File: src/rtl/usb_tx_line_driver_if.sv
// Byte-stream and USB line signals of the full-speed transmit line driver.
// master = byte source / pad consumer, slave = the line driver itself.
interface usb_tx_line_driver_if;
    logic       tx_start;
    logic [7:0] tx_data;
    logic       tx_last;
    logic       tx_valid;
    logic       tx_ready;
    logic       dp;
    logic       dm;
    logic       oe;
    logic       busy;
    logic       tx_err;

    modport master (
        output tx_start, tx_data, tx_last, tx_valid,
        input  tx_ready, dp, dm, oe, busy, tx_err
    );

    modport slave (
        input  tx_start, tx_data, tx_last, tx_valid,
        output tx_ready, dp, dm, oe, busy, tx_err
    );
endinterface

File: src/rtl/usb_tx_line_driver.sv
// USB transmit line driver: SYNC, NRZI-encoded LSB-first payload with bit
// stuffing, then SE0/SE0/J end of packet, fed through a one-byte holding register.
module usb_tx_line_driver #(
    parameter int unsigned CLK_PER_BIT = 4
) (
    input  logic                 clk,
    input  logic                 rst_n,
    usb_tx_line_driver_if.slave  bus,
    output logic [1:0]           dbg_state
);

    typedef enum logic [1:0] {
        IDLE = 2'd0,
        SYNC = 2'd1,
        DATA = 2'd2,
        EOP  = 2'd3
    } state_t;

    localparam logic [7:0] TICK_AT      = 8'(CLK_PER_BIT - 1);
    localparam logic [7:0] SYNC_PATTERN = 8'h80;

    state_t     state_q, state_n;
    logic [7:0] cnt_q, cnt_n;
    logic [7:0] shift_q, shift_n;
    logic [2:0] bit_idx_q, bit_idx_n;
    logic [2:0] ones_q, ones_n;
    logic       cur_last_q, cur_last_n;
    logic [7:0] hold_data_q, hold_data_n;
    logic       hold_last_q, hold_last_n;
    logic       hold_full_q, hold_full_n;
    logic       last_acc_q, last_acc_n;
    logic [1:0] eop_cnt_q, eop_cnt_n;
    logic       dp_q, dp_n;
    logic       dm_q, dm_n;
    logic       oe_q, oe_n;
    logic       err_q, err_n;

    logic       tick;
    logic       ready;
    logic       accept;
    logic       emit_en;
    logic       emit_bit;

    // Handshake: a byte (tx_data + tx_last) moves into the holding register on
    // any rising edge where tx_valid && tx_ready; tx_ready depends on registers only.
    assign ready  = !hold_full_q && (state_q == SYNC || state_q == DATA) && !last_acc_q;
    assign accept = bus.tx_valid && ready;
    assign tick   = (cnt_q == TICK_AT);

    always_comb begin
        state_n     = state_q;
        cnt_n       = cnt_q;
        shift_n     = shift_q;
        bit_idx_n   = bit_idx_q;
        ones_n      = ones_q;
        cur_last_n  = cur_last_q;
        hold_data_n = hold_data_q;
        hold_last_n = hold_last_q;
        hold_full_n = hold_full_q;
        last_acc_n  = last_acc_q;
        eop_cnt_n   = eop_cnt_q;
        dp_n        = dp_q;
        dm_n        = dm_q;
        oe_n        = oe_q;
        err_n       = 1'b0;
        emit_en     = 1'b0;
        emit_bit    = 1'b0;

        if (accept) begin
            hold_data_n = bus.tx_data;
            hold_last_n = bus.tx_last;
            hold_full_n = 1'b1;
            if (bus.tx_last) begin
                last_acc_n = 1'b1;
            end
        end

        case (state_q)
            IDLE: begin
                cnt_n = '0;
                dp_n  = 1'b1;
                dm_n  = 1'b0;
                oe_n  = 1'b0;
                if (bus.tx_start) begin
                    state_n     = SYNC;
                    shift_n     = SYNC_PATTERN;
                    bit_idx_n   = '0;
                    ones_n      = '0;
                    cur_last_n  = 1'b0;
                    hold_full_n = 1'b0;
                    last_acc_n  = 1'b0;
                    eop_cnt_n   = '0;
                    oe_n        = 1'b1;
                    // First SYNC bit is a raw 0: the idle J toggles to K.
                    dp_n        = 1'b0;
                    dm_n        = 1'b1;
                end
            end

            SYNC, DATA: begin
                cnt_n = tick ? 8'd0 : cnt_q + 8'd1;
                if (tick) begin
                    if (ones_q == 3'd6) begin
                        // Stuff bit: a forced transition that consumes no data bit.
                        dp_n   = ~dp_q;
                        dm_n   = ~dm_q;
                        ones_n = '0;
                    end else if (bit_idx_q != 3'd7) begin
                        shift_n   = shift_q >> 1;
                        bit_idx_n = bit_idx_q + 3'd1;
                        emit_en   = 1'b1;
                        emit_bit  = shift_q[1];
                    end else if (cur_last_q) begin
                        state_n   = EOP;
                        eop_cnt_n = '0;
                        dp_n      = 1'b0;
                        dm_n      = 1'b0;
                    end else if (hold_full_q) begin
                        state_n     = DATA;
                        shift_n     = hold_data_q;
                        bit_idx_n   = '0;
                        cur_last_n  = hold_last_q;
                        hold_full_n = 1'b0;
                        emit_en     = 1'b1;
                        emit_bit    = hold_data_q[0];
                    end else begin
                        // Underrun: nothing to send and no final byte seen.
                        state_n   = EOP;
                        eop_cnt_n = '0;
                        dp_n      = 1'b0;
                        dm_n      = 1'b0;
                        err_n     = 1'b1;
                    end
                end
            end

            EOP: begin
                cnt_n = tick ? 8'd0 : cnt_q + 8'd1;
                if (tick) begin
                    case (eop_cnt_q)
                        2'd0: begin
                            eop_cnt_n = 2'd1;
                        end
                        2'd1: begin
                            eop_cnt_n = 2'd2;
                            dp_n      = 1'b1;
                            dm_n      = 1'b0;
                        end
                        default: begin
                            state_n   = IDLE;
                            eop_cnt_n = '0;
                            cnt_n     = '0;
                            oe_n      = 1'b0;
                            dp_n      = 1'b1;
                            dm_n      = 1'b0;
                        end
                    endcase
                end
            end

            default: begin
                state_n = IDLE;
            end
        endcase

        // NRZI: raw 0 toggles the line, raw 1 holds it and extends the run of ones.
        if (emit_en) begin
            if (emit_bit) begin
                ones_n = ones_q + 3'd1;
            end else begin
                dp_n   = ~dp_q;
                dm_n   = ~dm_q;
                ones_n = '0;
            end
        end
    end

    always_ff @(posedge clk or negedge rst_n) begin
        if (!rst_n) begin
            state_q     <= IDLE;
            cnt_q       <= '0;
            shift_q     <= '0;
            bit_idx_q   <= '0;
            ones_q      <= '0;
            cur_last_q  <= 1'b0;
            hold_data_q <= '0;
            hold_last_q <= 1'b0;
            hold_full_q <= 1'b0;
            last_acc_q  <= 1'b0;
            eop_cnt_q   <= '0;
            dp_q        <= 1'b1;
            dm_q        <= 1'b0;
            oe_q        <= 1'b0;
            err_q       <= 1'b0;
        end else begin
            state_q     <= state_n;
            cnt_q       <= cnt_n;
            shift_q     <= shift_n;
            bit_idx_q   <= bit_idx_n;
            ones_q      <= ones_n;
            cur_last_q  <= cur_last_n;
            hold_data_q <= hold_data_n;
            hold_last_q <= hold_last_n;
            hold_full_q <= hold_full_n;
            last_acc_q  <= last_acc_n;
            eop_cnt_q   <= eop_cnt_n;
            dp_q        <= dp_n;
            dm_q        <= dm_n;
            oe_q        <= oe_n;
            err_q       <= err_n;
        end
    end

    assign bus.tx_ready = ready;
    assign bus.dp       = dp_q;
    assign bus.dm       = dm_q;
    assign bus.oe       = oe_q;
    assign bus.busy     = (state_q != IDLE);
    assign bus.tx_err   = err_q;
    assign dbg_state    = state_q;

endmodule

File: src/flat_wrapper.sv
// flat-port wrapper written by rule: the top's interface ports become plain ports
module usb_tx_line_driver_flat 
#(
    parameter int unsigned CLK_PER_BIT = 4
)
  (clk, rst_n, dbg_state, bus_tx_start, bus_tx_data, bus_tx_last, bus_tx_valid, bus_tx_ready, bus_dp, bus_dm, bus_oe, bus_busy, bus_tx_err);
  usb_tx_line_driver_if bus_i ();
  input  logic clk;
  input  logic rst_n;
  output logic [1:0] dbg_state;
  input wire logic [$bits(bus_i.tx_start)-1:0] bus_tx_start;
  input wire logic [$bits(bus_i.tx_data)-1:0] bus_tx_data;
  input wire logic [$bits(bus_i.tx_last)-1:0] bus_tx_last;
  input wire logic [$bits(bus_i.tx_valid)-1:0] bus_tx_valid;
  output wire logic [$bits(bus_i.tx_ready)-1:0] bus_tx_ready;
  output wire logic [$bits(bus_i.dp)-1:0] bus_dp;
  output wire logic [$bits(bus_i.dm)-1:0] bus_dm;
  output wire logic [$bits(bus_i.oe)-1:0] bus_oe;
  output wire logic [$bits(bus_i.busy)-1:0] bus_busy;
  output wire logic [$bits(bus_i.tx_err)-1:0] bus_tx_err;
  assign bus_i.tx_start = bus_tx_start;
  assign bus_i.tx_data = bus_tx_data;
  assign bus_i.tx_last = bus_tx_last;
  assign bus_i.tx_valid = bus_tx_valid;
  assign bus_tx_ready = bus_i.tx_ready;
  assign bus_dp = bus_i.dp;
  assign bus_dm = bus_i.dm;
  assign bus_oe = bus_i.oe;
  assign bus_busy = bus_i.busy;
  assign bus_tx_err = bus_i.tx_err;
  usb_tx_line_driver #(.CLK_PER_BIT(CLK_PER_BIT)) u_core (.clk(clk), .rst_n(rst_n), .bus(bus_i), .dbg_state(dbg_state));
endmodule
File: config.mk
export PLATFORM = asap7
export DESIGN_NAME = usb_tx_line_driver_flat
export DESIGN_NICKNAME = d
export VERILOG_FILES = /design/src/rtl/usb_tx_line_driver_if.sv /design/src/rtl/usb_tx_line_driver.sv /design/src/flat_wrapper.sv
export SDC_FILE = /design/constraint.sdc
export NUM_CORES = 1
export LEC_CHECK = 0
export BUFFER_PORTS_ARGS = -buffer_cell BUFx4_ASAP7_75t_R
export CORE_MARGIN = 1.2
export CORE_UTILIZATION = 50
export CORNER = WC
export DETAILED_ROUTE_END_ITERATION = 8
export GPL_ROUTABILITY_DRIVEN = 1
export PLACE_DENSITY = 0.7
export SLEW_MARGIN = 10
export SYNTH_ARGS = -nofsm -noshare
export SYNTH_HDL_FRONTEND = slang
export SYNTH_SLANG_ARGS = --single-unit
File: constraint.sdc
# times in ps, capacitances in fF
create_clock -name clk -period 760 [get_ports clk]
set_input_delay 114 -clock clk [delete_from_list [all_inputs] [get_ports clk]]
set_output_delay 114 -clock clk [all_outputs]
set_load 3 [all_outputs]
## After elaboration in Yosys (flattened, before gate mapping)

Cells that the tools add are included.

| word-level totals | value |
|---|---|
| bits in registers | 42 |
| input port bits | 13 |

| operators by class | value |
|---|---|
| add/sub/neg operators | 3 |
| eq/ne operators | 19 |
| mux-type cells | 103 |
| bitwise operators | 2 |
| reduce and logical (&&, ||, !) cells | 20 |

Operators with widths:

| cell | number |
|---|---|
| 2-to-1 mux 8 bit | 9 |
| 2-to-1 mux 1 bit | 58 |
| 2-to-1 mux 3 bit | 10 |
| 2-to-1 mux 2 bit | 14 |
| one-hot mux 8 bit (3 select lines) | 1 |
| AND reduction 6 bit | 3 |
| one-hot mux 8 bit (2 select lines) | 1 |
| one-hot mux 2 bit (3 select lines) | 2 |
| one-hot mux 3 bit (2 select lines) | 2 |
| != test 3 x 1 -> 1 bit (second input constant) | 3 |
| adder 8 x 1 -> 8 bit (second input constant) | 1 |
| == test 8 x 2 -> 1 bit (second input constant) | 1 |
| != test 2 bit (second input constant) | 4 |
| adder 3 x 1 -> 3 bit (second input constant) | 2 |
| != test 3 x 2 -> 1 bit (second input constant) | 2 |
| != test 3 bit (second input constant) | 2 |
| one-hot mux 1 bit (2 select lines) | 3 |
| one-hot mux 1 bit (3 select lines) | 2 |
| nonzero test 2 bit | 3 |
| AND reduction 5 bit | 1 |
| == test 2 x 1 -> 1 bit (second input constant) | 2 |
| == test 2 bit (second input constant) | 2 |
| zero test 2 bit | 2 |
| != test 2 x 1 -> 1 bit (second input constant) | 2 |
| other kinds (10) | 15 |

## Longest topological paths before layout

Gate-level depths: netlist of the first run.

| depth | value |
|---|---|
| depth in word-level cells | 12 |
| gate-level depth with buffers | 8 |
| depth with buffers taken out | 5 |

## Worst setup path after synthesis of the first run

Ideal clock, no wire load.

| timing path | value |
|---|---|
| path type | reg-to-reg |
| start point | register u_core.state_q[1] (netlist: u_core.dbg_state[1]) |
| end point | register u_core.state_q[0] (netlist: u_core.dbg_state[0]) |
| setup time | 33.0 ps |
| arrival | 401.6 ps |
| data required time | 727.0 ps |
| setup slack | 325.5 ps |
| stages on the path, launching flop included | 9 |
| period minus slack after synthesis | 434.5 ps |
| path through | DFFASRHQNx1 > BUFx6f > XNOR2x1 > OR4x2 > AND4x1 > BUFx3 > NAND2x1 > OA211x2 > BUFx3 |

| between the ends | value |
|---|---|
| word-level cells in the longest chain between the ends | 4 |

RTL lines:

| item | line | RTL |
|---|---|---|
| from (decl) | usb_tx_line_driver.sv:22 | `state_t state_q, state_n;` |
| from (signal assigned) | usb_tx_line_driver.sv:196 | `state_q <= state_n;` |
| == test 2 bit / == test 2 x 1 -> 1 bit (equally long branches) | usb_tx_line_driver.sv:78 | `case (state_q)` |
| OR reduction 2 bit | usb_tx_line_driver.sv:78 |  |
| != test 2 x 1 -> 1 bit (no source line) / != test 2 bit (equally long branches) | -- |  |
| AND reduction 6 bit (no source line) | -- |  |

Parallel ways exist; a longest one is shown, timed or not.
A chain may end at the register's enable or synchronous reset.

## Worst setup path in the final report of the first run

| timing path | value |
|---|---|
| start point | register u_core.state_q[0] (netlist: u_core.dbg_state[0]) |
| end point | output bus_tx_ready |

| between the ends | value |
|---|---|
| word-level cells in the longest chain between the ends | 4 |

RTL lines:

| item | line | RTL |
|---|---|---|
| == test 2 x 1 -> 1 bit / == test 2 bit (equally long branches) | usb_tx_line_driver.sv:46 | `assign ready = !hold_full_q && (state_q == SYNC \|\| state_q == DATA) && !last_acc_q;` |
| logical OR 1 bit (*) | usb_tx_line_driver.sv:46 |  |
| logical AND 1 bit (*) (2 in series) | usb_tx_line_driver.sv:46 |  |
| to (decl) | flat_wrapper.sv:15 | `output wire logic [$bits(bus_i.tx_ready)-1:0] bus_tx_ready;` |

Mark *: on every way between the ends. The rest lies on a longest branch, timed or not.

==> results_dict.tcl, run 1 <==
set metrics [dict create \
    drv_slew 0 \
    yosysWarnings 1 \
    finalCoreUtilization_pct 58.9 \
    drv_cap 0 \
    grt_use_m4_pct 1.87 \
    die_w_um 10.7 \
    htreeDepth 2 \
    endpoint_kind "output pin" \
    switching_share_pct 40.2 \
    cts-resized-gates 0 \
    cp_slowest_cell "DFFASRHQNx1" \
    postCtsSetupRepairBufs 0 \
    holdCritPathClass "in -> async" \
    clkTransAtPathRegs_ps 61 \
    synth_xor_area_share_pct 1.92 \
    max-slew-margin-rel_pct 50.0 \
    netlist_instances 229 \
    worst_slew_pin_slew_ps 160 \
    wl_m4_um 50 \
    final_antenna_net_count 0 \
    powerDensity_nw_per_um2 5900 \
    ys_types 34 \
    cts_made_buffers 5 \
    drc 0 \
    drtIter0Drc 62 \
    switchingPower_w 0.0000929 \
    grt_setup_unrepaired "false" \
    cts_tree "built" \
    status "complete, no violations" \
    leakagePower_nw 371 \
    grt_max_degree 42 \
    n_fill_cell 358 \
    vias 2339 \
    rows 30 \
    io_pins 21 \
    max_freq_ghz 1.78 \
    area_growth_pct 14.8 \
    post_drt_wl_per_cell_um 1.72 \
    whs_ps 45.7 \
    synth_area_um2 34.1 \
    post-route-period-util_pct 73.9 \
    pwr-share-seq_pct 40.8 \
    grtUsagem2_pct 16.4 \
    finalSetupTns_ps 0 \
    reg2reg_from "u_core.dbg_state[0]" \
    ctsLongestPathBuffers 2 \
    clock_latency_ps 81 \
    regArea_um2 15.5 \
    crit_start "u_core.dbg_state[0]" \
    yosys-top-cells-area "DFFASRHQNx1 46%, AO21x1 5.6%, AND2x2 4.6%" \
    synth_top_area_share_pct 45.6 \
    place.gp.congestion 0.605 \
    synth_compound_area_share_pct 22.4 \
    drive_gt1_share_pct 28.7 \
    cts_sinks 41 \
    required_ps 646 \
    grt_pass1_wl_um 998 \
    grt-busiest-layer "M2" \
    antennaDiodeCount 0 \
    yosysTopAreaCell "DFFASRHQNx1" \
    hold_viol 0 \
    cpPeakStageDelay_ps 163 \
    design.die.area_um2 114 \
    p_total_w 0.000231 \
    gr-usage-all-layers_pct 6.76 \
    root_buffer "BUFx2" \
    setup_viol_count_final 0 \
    first_pass_iters 3 \
    power_frac_comb_pct 47.9 \
    avgSynthCellArea_um2 0.149 \
    wl_m3_um 289 \
    min_period_ps 561 \
    initial_core_util_pct 51.3 \
    crit_type "reg -> out" \
    worstPathArrival_ps 447 \
    clkPwrFrac_pct 11.3 \
    core_area_um2 66.5 \
    synth_comb_area_leader "simple AND/OR/NAND/NOR gates" \
    vias_per_cell 6.76 \
    port_buffers 20 \
    internal_power_w 0.000138 \
    detailed_place_hpwl_um 444 \
    routed_wl_um 594 \
    startpoint_type "flip-flop" \
    crit_chain "XOR2x2 > AND3x1 > BUFx4" \
    synth_fa_ha_area_share_pct 0 \
    routedLengthm2_um 240 \
    use_m3_pct 13.1 \
    ir_worst_vdd_mv 1.35 \
    skew_ps 9.09 \
    grt_remaining_overflow 0 \
    multiInputGateArea_um2 16.5 \
    ys_seq_area_share_pct 45.6 \
    synth-simple-area-share_pct 24.3 \
    crit_fanout 11 \
    hold_buffers 0 \
    nets 299 \
    grt_pass1_vias 2080 \
    die-height_um 10.7 \
    yosys_register_bits 41 \
]
==> cells in the mapped netlist (all sizes together) <==
| cell type | n |
|---|---|
| AOI21 | 10 |
| TIEHI | 1 |
| NAND3 | 1 |
| OA211 | 5 |
| BUF | 10 |
| OAI22 | 5 |
| XNOR2 | 1 |
| AO21 | 22 |
| AO221 | 4 |
| AOI211 | 1 |
| OR3 | 6 |
| AO31 | 2 |
| NAND2 | 14 |
| DFFASRHQN | 41 |
| OAI21 | 1 |
| OR2 | 7 |
| INV | 18 |
| OA31 | 2 |
| AND5 | 2 |
| NOR3 | 1 |
| XOR2 | 3 |
| OA21 | 13 |
| AND3 | 11 |
| AO32 | 1 |
| NOR2 | 14 |
| AND2 | 19 |
| OR4 | 4 |
| AND4 | 10 |
==> cell usage in the layout (no fill, tap or decap), drive strengths merged, types with 2 or more instances in the layout <==
cell	n
OR2	7
AO221	4
AND4	10
OR3	6
AND2	19
AND3	11
AO21	22
AOI21	10
TIEHI	41
OR4	4
XOR2	3
INV	19
DFFASRHQN	41
NOR2	14
OA31	2
AND5	2
OAI22	5
OA211	5
OA21	13
AO31	2
NAND2	14
BUF	26
==> metal layers <==
layer / part of all wire (%) / vias up
M1: - / 871
M7: 0 / -
M3: 49 / 133
M5: 2.2 / 0
M2: 40 / 1321
M6: 0 / 0
M4: 8.4 / 14
==> through the flow <==
step | worst slack, ps | std cells | area, um2
floorplan | 325 | 269 | 35.8
global placement | 288 | 339 | 38.5
detailed placement | 283 | 339 | 38.5
CTS | 200 | 346 | 39.1
global route | 185 | 346 | 39.1
finish | 199 | 346 | 39.1
==> critical path: cells and delay by family, from the launching register on <==
family	cells	cell delay, ps
DFF	1	163
buffers and inverters	1	52
xor gates and xnor gates	1	89
and+or+nand+nor	1	59
==> path summary, 6_finish.rpt <==
kind | endpoint | slack [ps] | cells after the start
max | bus_tx_ready | 199 | 3
max reg2reg | u_core.ones_q[1] | 271 | 5
min in group clk | u_core.hold_data_q[5] | 65 | 2
min reg2reg | u_core.shift_q[6] | 80 | 1
max in group asynchronous | u_core.bus.dp | 636 | 1
min | u_core.eop_cnt_q[1] | 46 | 1
==> power by group through the flow <==
stage / clock network, W / logic [W] / registers (W)
CTS: 0.0000266 / 0.000111 / 0.0000943
detailed placement: 0 / 0.000110 / 0.0000958
global placement: 0 / 0.000109 / 0.0000956
global route: 0.0000280 / 0.000117 / 0.0000961
floorplan: 0 / 0.000101 / 0.0000904
finish: 0.0000261 / 0.000111 / 0.0000944
==> flip-flops by register name, indices dropped and copies added (netlist names) <==
signal,count
u_core.hold_full_q,1
u_core.bus.dp,1
u_core.cur_last_q,1
u_core.eop_cnt_q,2
u_core.shift_q,7
u_core.bus.tx_err,1
u_core.cnt_q,8
u_core.ones_q,3
u_core.hold_last_q,1
u_core.hold_data_q,8
u_core.bus.dm,1
u_core.bit_idx_q,3
u_core.bus.oe,1
u_core.last_acc_q,1
u_core.dbg_state,2
==> area by class of cell <==
type / count / share of cell area, %
clock buffer: 6 / 1.45
clock inverter: 1 / 0.186
timing repair buffer: 20 / 5.21
inverter: 18 / 2.12
multi-input combinational: 159 / 42.3
sequential: 41 / 39.7
tie: 41 / 4.58
tap: 60 / 4.47
==> logic make-up (layout without fill, tap and decap cells) <==
kind of cell,count (synthesis),after routing
compound gates,66,66
buf+inv,28,45
flops,41,41
xor+xnor,4,4
simple gates,89,89
other cells,1,41
Power figures use the tool's default switching activity.
==> inputs of run 2 (changes only) <==
--- a/config.mk
+++ b/config.mk
@@ -11,7 +11,7 @@
 export CORNER = WC
 export DETAILED_ROUTE_END_ITERATION = 8
 export GPL_ROUTABILITY_DRIVEN = 1
-export PLACE_DENSITY = 0.7
+export PLACE_DENSITY = 0.73
 export SLEW_MARGIN = 10
 export SYNTH_ARGS = -nofsm -noshare
 export SYNTH_HDL_FRONTEND = slang
==> constraint.sdc (replaced) <==
# times in ps, capacitances in fF
create_clock -name clk -period 510 [get_ports clk]
set_input_delay 76.5 -clock clk [delete_from_list [all_inputs] [get_ports clk]]
set_output_delay 76.5 -clock clk [all_outputs]
set_load 3 [all_outputs]
==> results_dict.tcl, run 2 (synthesis gave the netlist of run 1 again) <==
set metrics [dict create \
    wl_m3_um 288 \
    ctsLongestPathBuffers 2 \
    vias 2334 \
    drtIter0Drc 53 \
    startpoint_type "flip-flop" \
    hold_buffers 0 \
    place.gp.congestion 0.573 \
    initial_core_util_pct 51.3 \
    required_ps 434 \
    crit_start "u_core.dbg_state[1]" \
    critPathCapture "bus_busy" \
    cp_slowest_cell "DFFASRHQNx1" \
    first_pass_iters 4 \
    gr-usage-all-layers_pct 6.62 \
    reg2reg_to "u_core.cur_last_q" \
    drive_gt1_share_pct 29.7 \
    grt_pass1_vias 2122 \
    core_area_um2 66.5 \
    ir_worst_vdd_mv 2.01 \
    rrSetupSlack_ps 48 \
    final_antenna_net_count 0 \
    grt_remaining_overflow 0 \
    antennaDiodeCount 0 \
    n_fill_cell 367 \
    reg2reg_from "u_core.dbg_state[1]" \
    max-slew-margin-rel_pct 53.2 \
    multiInputGateArea_um2 16.5 \
    drv_slew 0 \
    crit_fanout 6 \
    max_freq_ghz 2.04 \
    path_delay_family "buffers and inverters" \
    p_total_w 0.000351 \
    setup_slack_ps 19.0 \
    leakagePower_nw 380 \
    wl_m4_um 44 \
    routedLengthm2_um 244 \
    rows 30 \
    r2r_cells 5 \
    layout_common_cells "41 x DFFASRHQNx1, 41 x TIEHIx1, 22 x AO21x1" \
    cts_sinks 41 \
    hold_viol 0 \
    post_drt_wl_per_cell_um 1.68 \
    die_w_um 10.7 \
    crit_type "reg -> out" \
    grt_max_degree 42 \
    clock_latency_ps 80 \
    min_period_ps 491 \
    setup_viol_count_final 0 \
    reg_top3 "u_core.cnt_q x8, u_core.hold_data_q x8, u_core.shift_q x7" \
    cts-resized-gates 0 \
    vias_per_cell 6.67 \
    port_buffers 20 \
    worst_slew_pin_slew_ps 150 \
    area_growth_pct 16.1 \
    crit_chain "BUFx2 > AND2x2 > INVx1 > BUFx4" \
    postCtsSetupRepairBufs 0 \
    endpoint_kind "output pin" \
    clkTransAtPathRegs_ps 57 \
    die-height_um 10.7 \
    powerDensity_nw_per_um2 8880 \
    cts_made_buffers 5 \
    drv_cap 0 \
    path_depth 4 \
    finalSetupTns_ps 0 \
    holdCritPathClass "in -> async" \
    final_cells 350 \
    root_buffer "BUFx2" \
    status "complete, no violations" \
    cpPeakStageDelay_ps 137 \
    post-route-period-util_pct 96.3 \
    finalInstanceArea_um2 39.6 \
    detailed_place_hpwl_um 446 \
    htreeDepth 2 \
    skew_ps 8.14 \
    design.die.area_um2 114 \
    place_ws_ps 59.3 \
    grt_setup_unrepaired "false" \
    cp_num_buf_inv 3 \
    routed_wl_um 589 \
    drc 0 \
    post-place-cells 342 \
    nets 302 \
    placed_area_um2 38.7 \
    regArea_um2 15.5 \
    grt_pass1_wl_um 982 \
    worstPathArrival_ps 415 \
    io_pins 21 \
    cts_tree "built" \
]
## run 2: changes by cell type in the layout (fill, tap and decap cells not counted), sizes merged
cell  previous run  this run
BUF             26        31
INV             19        18
## run 2: worst min path at each step
stage	start	endpoint	slack, ps	depth (start not counted)
after floorplan	rst_n	u_core.bus.dp	34	0
after global placement	u_core.shift_q[5]	u_core.shift_q[5]	81	1
after detailed placement	u_core.shift_q[5]	u_core.shift_q[5]	83	1
after CTS	rst_n	u_core.bus.oe	17	1
after global routing	rst_n	u_core.eop_cnt_q[0]	12	1
final	rst_n	u_core.bus.oe	14	1
## run 2: metrics by stage
| step | hold WS, ps | util (%) |
|---|---|---|
| after floorplan | 33.7 | - |
| after global placement | 81.2 | 58.2 |
| after detailed placement | 83.2 | 58.2 |
| after CTS | 17.2 | 59.5 |
| after global routing | 12.0 | 59.5 |
| final | 13.6 | 59.5 |
## run 2: power breakdown
group          internal [W]  switching, W  leakage (nW)
sequential         0.000109     0.0000302          91.8
combinational     0.0000821     0.0000837           274
clock             0.0000222     0.0000240          14.1
## run 2: routing by layer
metal | track usage [%] | vias to the layer above | share of wire (%)
M7 | 0 | - | 0
M6 | 0 | 0 | 0
M5 | 1.71 | 0 | 2.0
M4 | 2.04 | 14 | 7.5
M3 | 13.2 | 108 | 49
M2 | 15.4 | 1334 | 41
M1 | - | 878 | -
## run 2: cell type report
| class | instances | share of cell area [%] |
|---|---|---|
| clock buffer | 8 | 2.14 |
| inverter | 18 | 2.10 |
| multi-input combinational | 159 | 41.8 |
| sequential | 41 | 39.3 |
| tap | 60 | 4.42 |
| tie | 41 | 4.53 |
| timing repair buffer | 23 | 5.71 |
## run 2: worst register-to-register path: cells and delay by family (launching register included)
kind / cells / stage delay, ps
simple gates: 3 / 193
flops: 1 / 137
xor+xnor: 1 / 76
compound gates: 1 / 32
==> inputs of run 3 (changes only) <==
--- a/config.mk
+++ b/config.mk
@@ -7,11 +7,11 @@
 export LEC_CHECK = 0
 export BUFFER_PORTS_ARGS = -buffer_cell BUFx4_ASAP7_75t_R
 export CORE_MARGIN = 1.2
-export CORE_UTILIZATION = 50
+export CORE_UTILIZATION = 54
 export CORNER = WC
 export DETAILED_ROUTE_END_ITERATION = 8
 export GPL_ROUTABILITY_DRIVEN = 1
-export PLACE_DENSITY = 0.73
+export PLACE_DENSITY = 0.78
 export SLEW_MARGIN = 10
 export SYNTH_ARGS = -nofsm -noshare
 export SYNTH_HDL_FRONTEND = slang
==> results_dict.tcl, run 3 (synthesis gave the netlist of run 1 again) <==
set metrics [dict create \
    cts_tree "built" \
    endpoint_kind "output pin" \
    ir_worst_vdd_mv 2.21 \
    post_drt_wl_per_cell_um 1.74 \
    multiInputGateArea_um2 16.5 \
    design.die.area_um2 107 \
    root_buffer "BUFx2" \
    grt_setup_unrepaired "false" \
    port_buffers 20 \
    io_pins 21 \
    drive_gt1_share_pct 29.2 \
    hold_buffers 0 \
    internal_power_w 0.000205 \
    max_freq_ghz 2.02 \
    rows 28 \
    cts_made_buffers 5 \
    layout_common_cells "41 x DFFASRHQNx1, 41 x TIEHIx1, 22 x AO21x1" \
    crit_type "reg -> out" \
    clkTransAtPathRegs_ps 56 \
    post-route-period-util_pct 96.9 \
    drtIter0Drc 63 \
    clkPwrFrac_pct 10.7 \
    hold_viol 0 \
    drc 0 \
    switchingPower_w 0.000137 \
    n_fill_cell 330 \
    skew_ps 8.45 \
    required_ps 434 \
    place.gp.congestion 0.567 \
    area_growth_pct 14.9 \
    htreeDepth 2 \
    regArea_um2 15.5 \
    core_area_um2 59.6 \
    detailed_place_hpwl_um 452 \
    finalSetupTns_ps 0 \
    grt_max_degree 42 \
    gr-usage-all-layers_pct 7.09 \
    antennaDiodeCount 0 \
    grt_pass1_vias 2112 \
    min_period_ps 494 \
    die_w_um 10.3 \
    first_pass_iters 3 \
    die-height_um 10.3 \
    wl_m4_um 59 \
    wl_m3_um 298 \
    switching_share_pct 40.0 \
    grt_pass1_wl_um 1010 \
    status "complete, no violations" \
    holdCritPathClass "in -> async" \
    routedLengthm2_um 229 \
    startpoint_type "flip-flop" \
    reg_top3 "u_core.cnt_q x8, u_core.hold_data_q x8, u_core.shift_q x7" \
    p_total_w 0.000343 \
    setup_viol_count_final 0 \
    postCtsSetupRepairBufs 0 \
    max-slew-margin-rel_pct 53.4 \
    vias_per_cell 6.73 \
    cts_sinks 41 \
    pwr-share-seq_pct 40.6 \
    final_antenna_net_count 0 \
    worstPathArrival_ps 418 \
    clock_latency_ps 79 \
    cts-resized-gates 0 \
    power_frac_comb_pct 48.7 \
    leakagePower_nw 374 \
    drv_slew 0 \
    ctsLongestPathBuffers 2 \
    worst_slew_pin_slew_ps 149 \
    nets 302 \
    grt_remaining_overflow 0 \
    vias 2316 \
    routed_wl_um 599 \
    crit_fanout 6 \
    initial_core_util_pct 57.2 \
    powerDensity_nw_per_um2 8760 \
    drv_cap 0 \
]
-- run 3: power by group through the flow --
stage | combinational (W) | sequential, W | clock, W
after floorplan | 0.000151 | 0.000135 | 0
after global placement | 0.000165 | 0.000141 | 0
after detailed placement | 0.000167 | 0.000141 | 0
after CTS | 0.000167 | 0.000139 | 0.0000373
after global routing | 0.000176 | 0.000142 | 0.0000392
final | 0.000167 | 0.000139 | 0.0000368
-- run 3: layout make-up --
class                      count  area share [%]
tap                           56            4.17
tie                           41            4.58
clock buffer                   6            1.45
sequential                    41            39.7
multi-input combinational    159            42.2
timing repair buffer          23            5.77
inverter                      18            2.12
-- run 3: through the flow --
stage / hold WS [ps] / utilization [%] / worst slack [ps] / instance area [um2] / cells
after detailed placement: 82.6 / 64.8 / 57.4 / 38.6 / 338
final: 15.0 / 65.7 / 16.0 / 39.2 / 344
after global placement: 81.2 / 64.8 / 64.9 / 38.6 / 338
after floorplan: 33.7 / - / 75.5 / 35.8 / 269
after global routing: 15.0 / 65.7 / 1.60 / 39.2 / 344
after CTS: 17.0 / 65.7 / 17.0 / 39.2 / 344
-- run 3: layer usage --
layer | vias to the layer above | GRT usage [%] | share of wire [%]
M3 | 137 | 13.8 | 50
M6 | 0 | 0 | 0
M2 | 1288 | 16.8 | 38
M5 | 0 | 1.49 | 1.8
M1 | 876 | - | -
M7 | - | 0 | 0
M4 | 15 | 2.51 | 9.8
-- run 3: worst max-delay path, cell delays in order (launching register included) --
cell	delay [ps]
DFFASRHQNx1	138
BUFx2	59
AND2x2	45
INVx1	39
BUFx4	55
-- run 3: final timing paths --
check | from | end | slack, ps | depth (start not counted)
worst max-delay path | u_core.dbg_state[1] | bus_busy | 16 | 4
worst min-delay path | rst_n | u_core.hold_data_q[5] | 15 | 1
worst max register to register | u_core.dbg_state[1] | u_core.cur_last_q | 45 | 5
worst min register to register | u_core.shift_q[1] | u_core.shift_q[1] | 82 | 1
max in group asynchronous | rst_n | u_core.bus.dp | 408 | 1
min in group clk | bus_tx_data[2] | u_core.hold_data_q[2] | 31 | 2
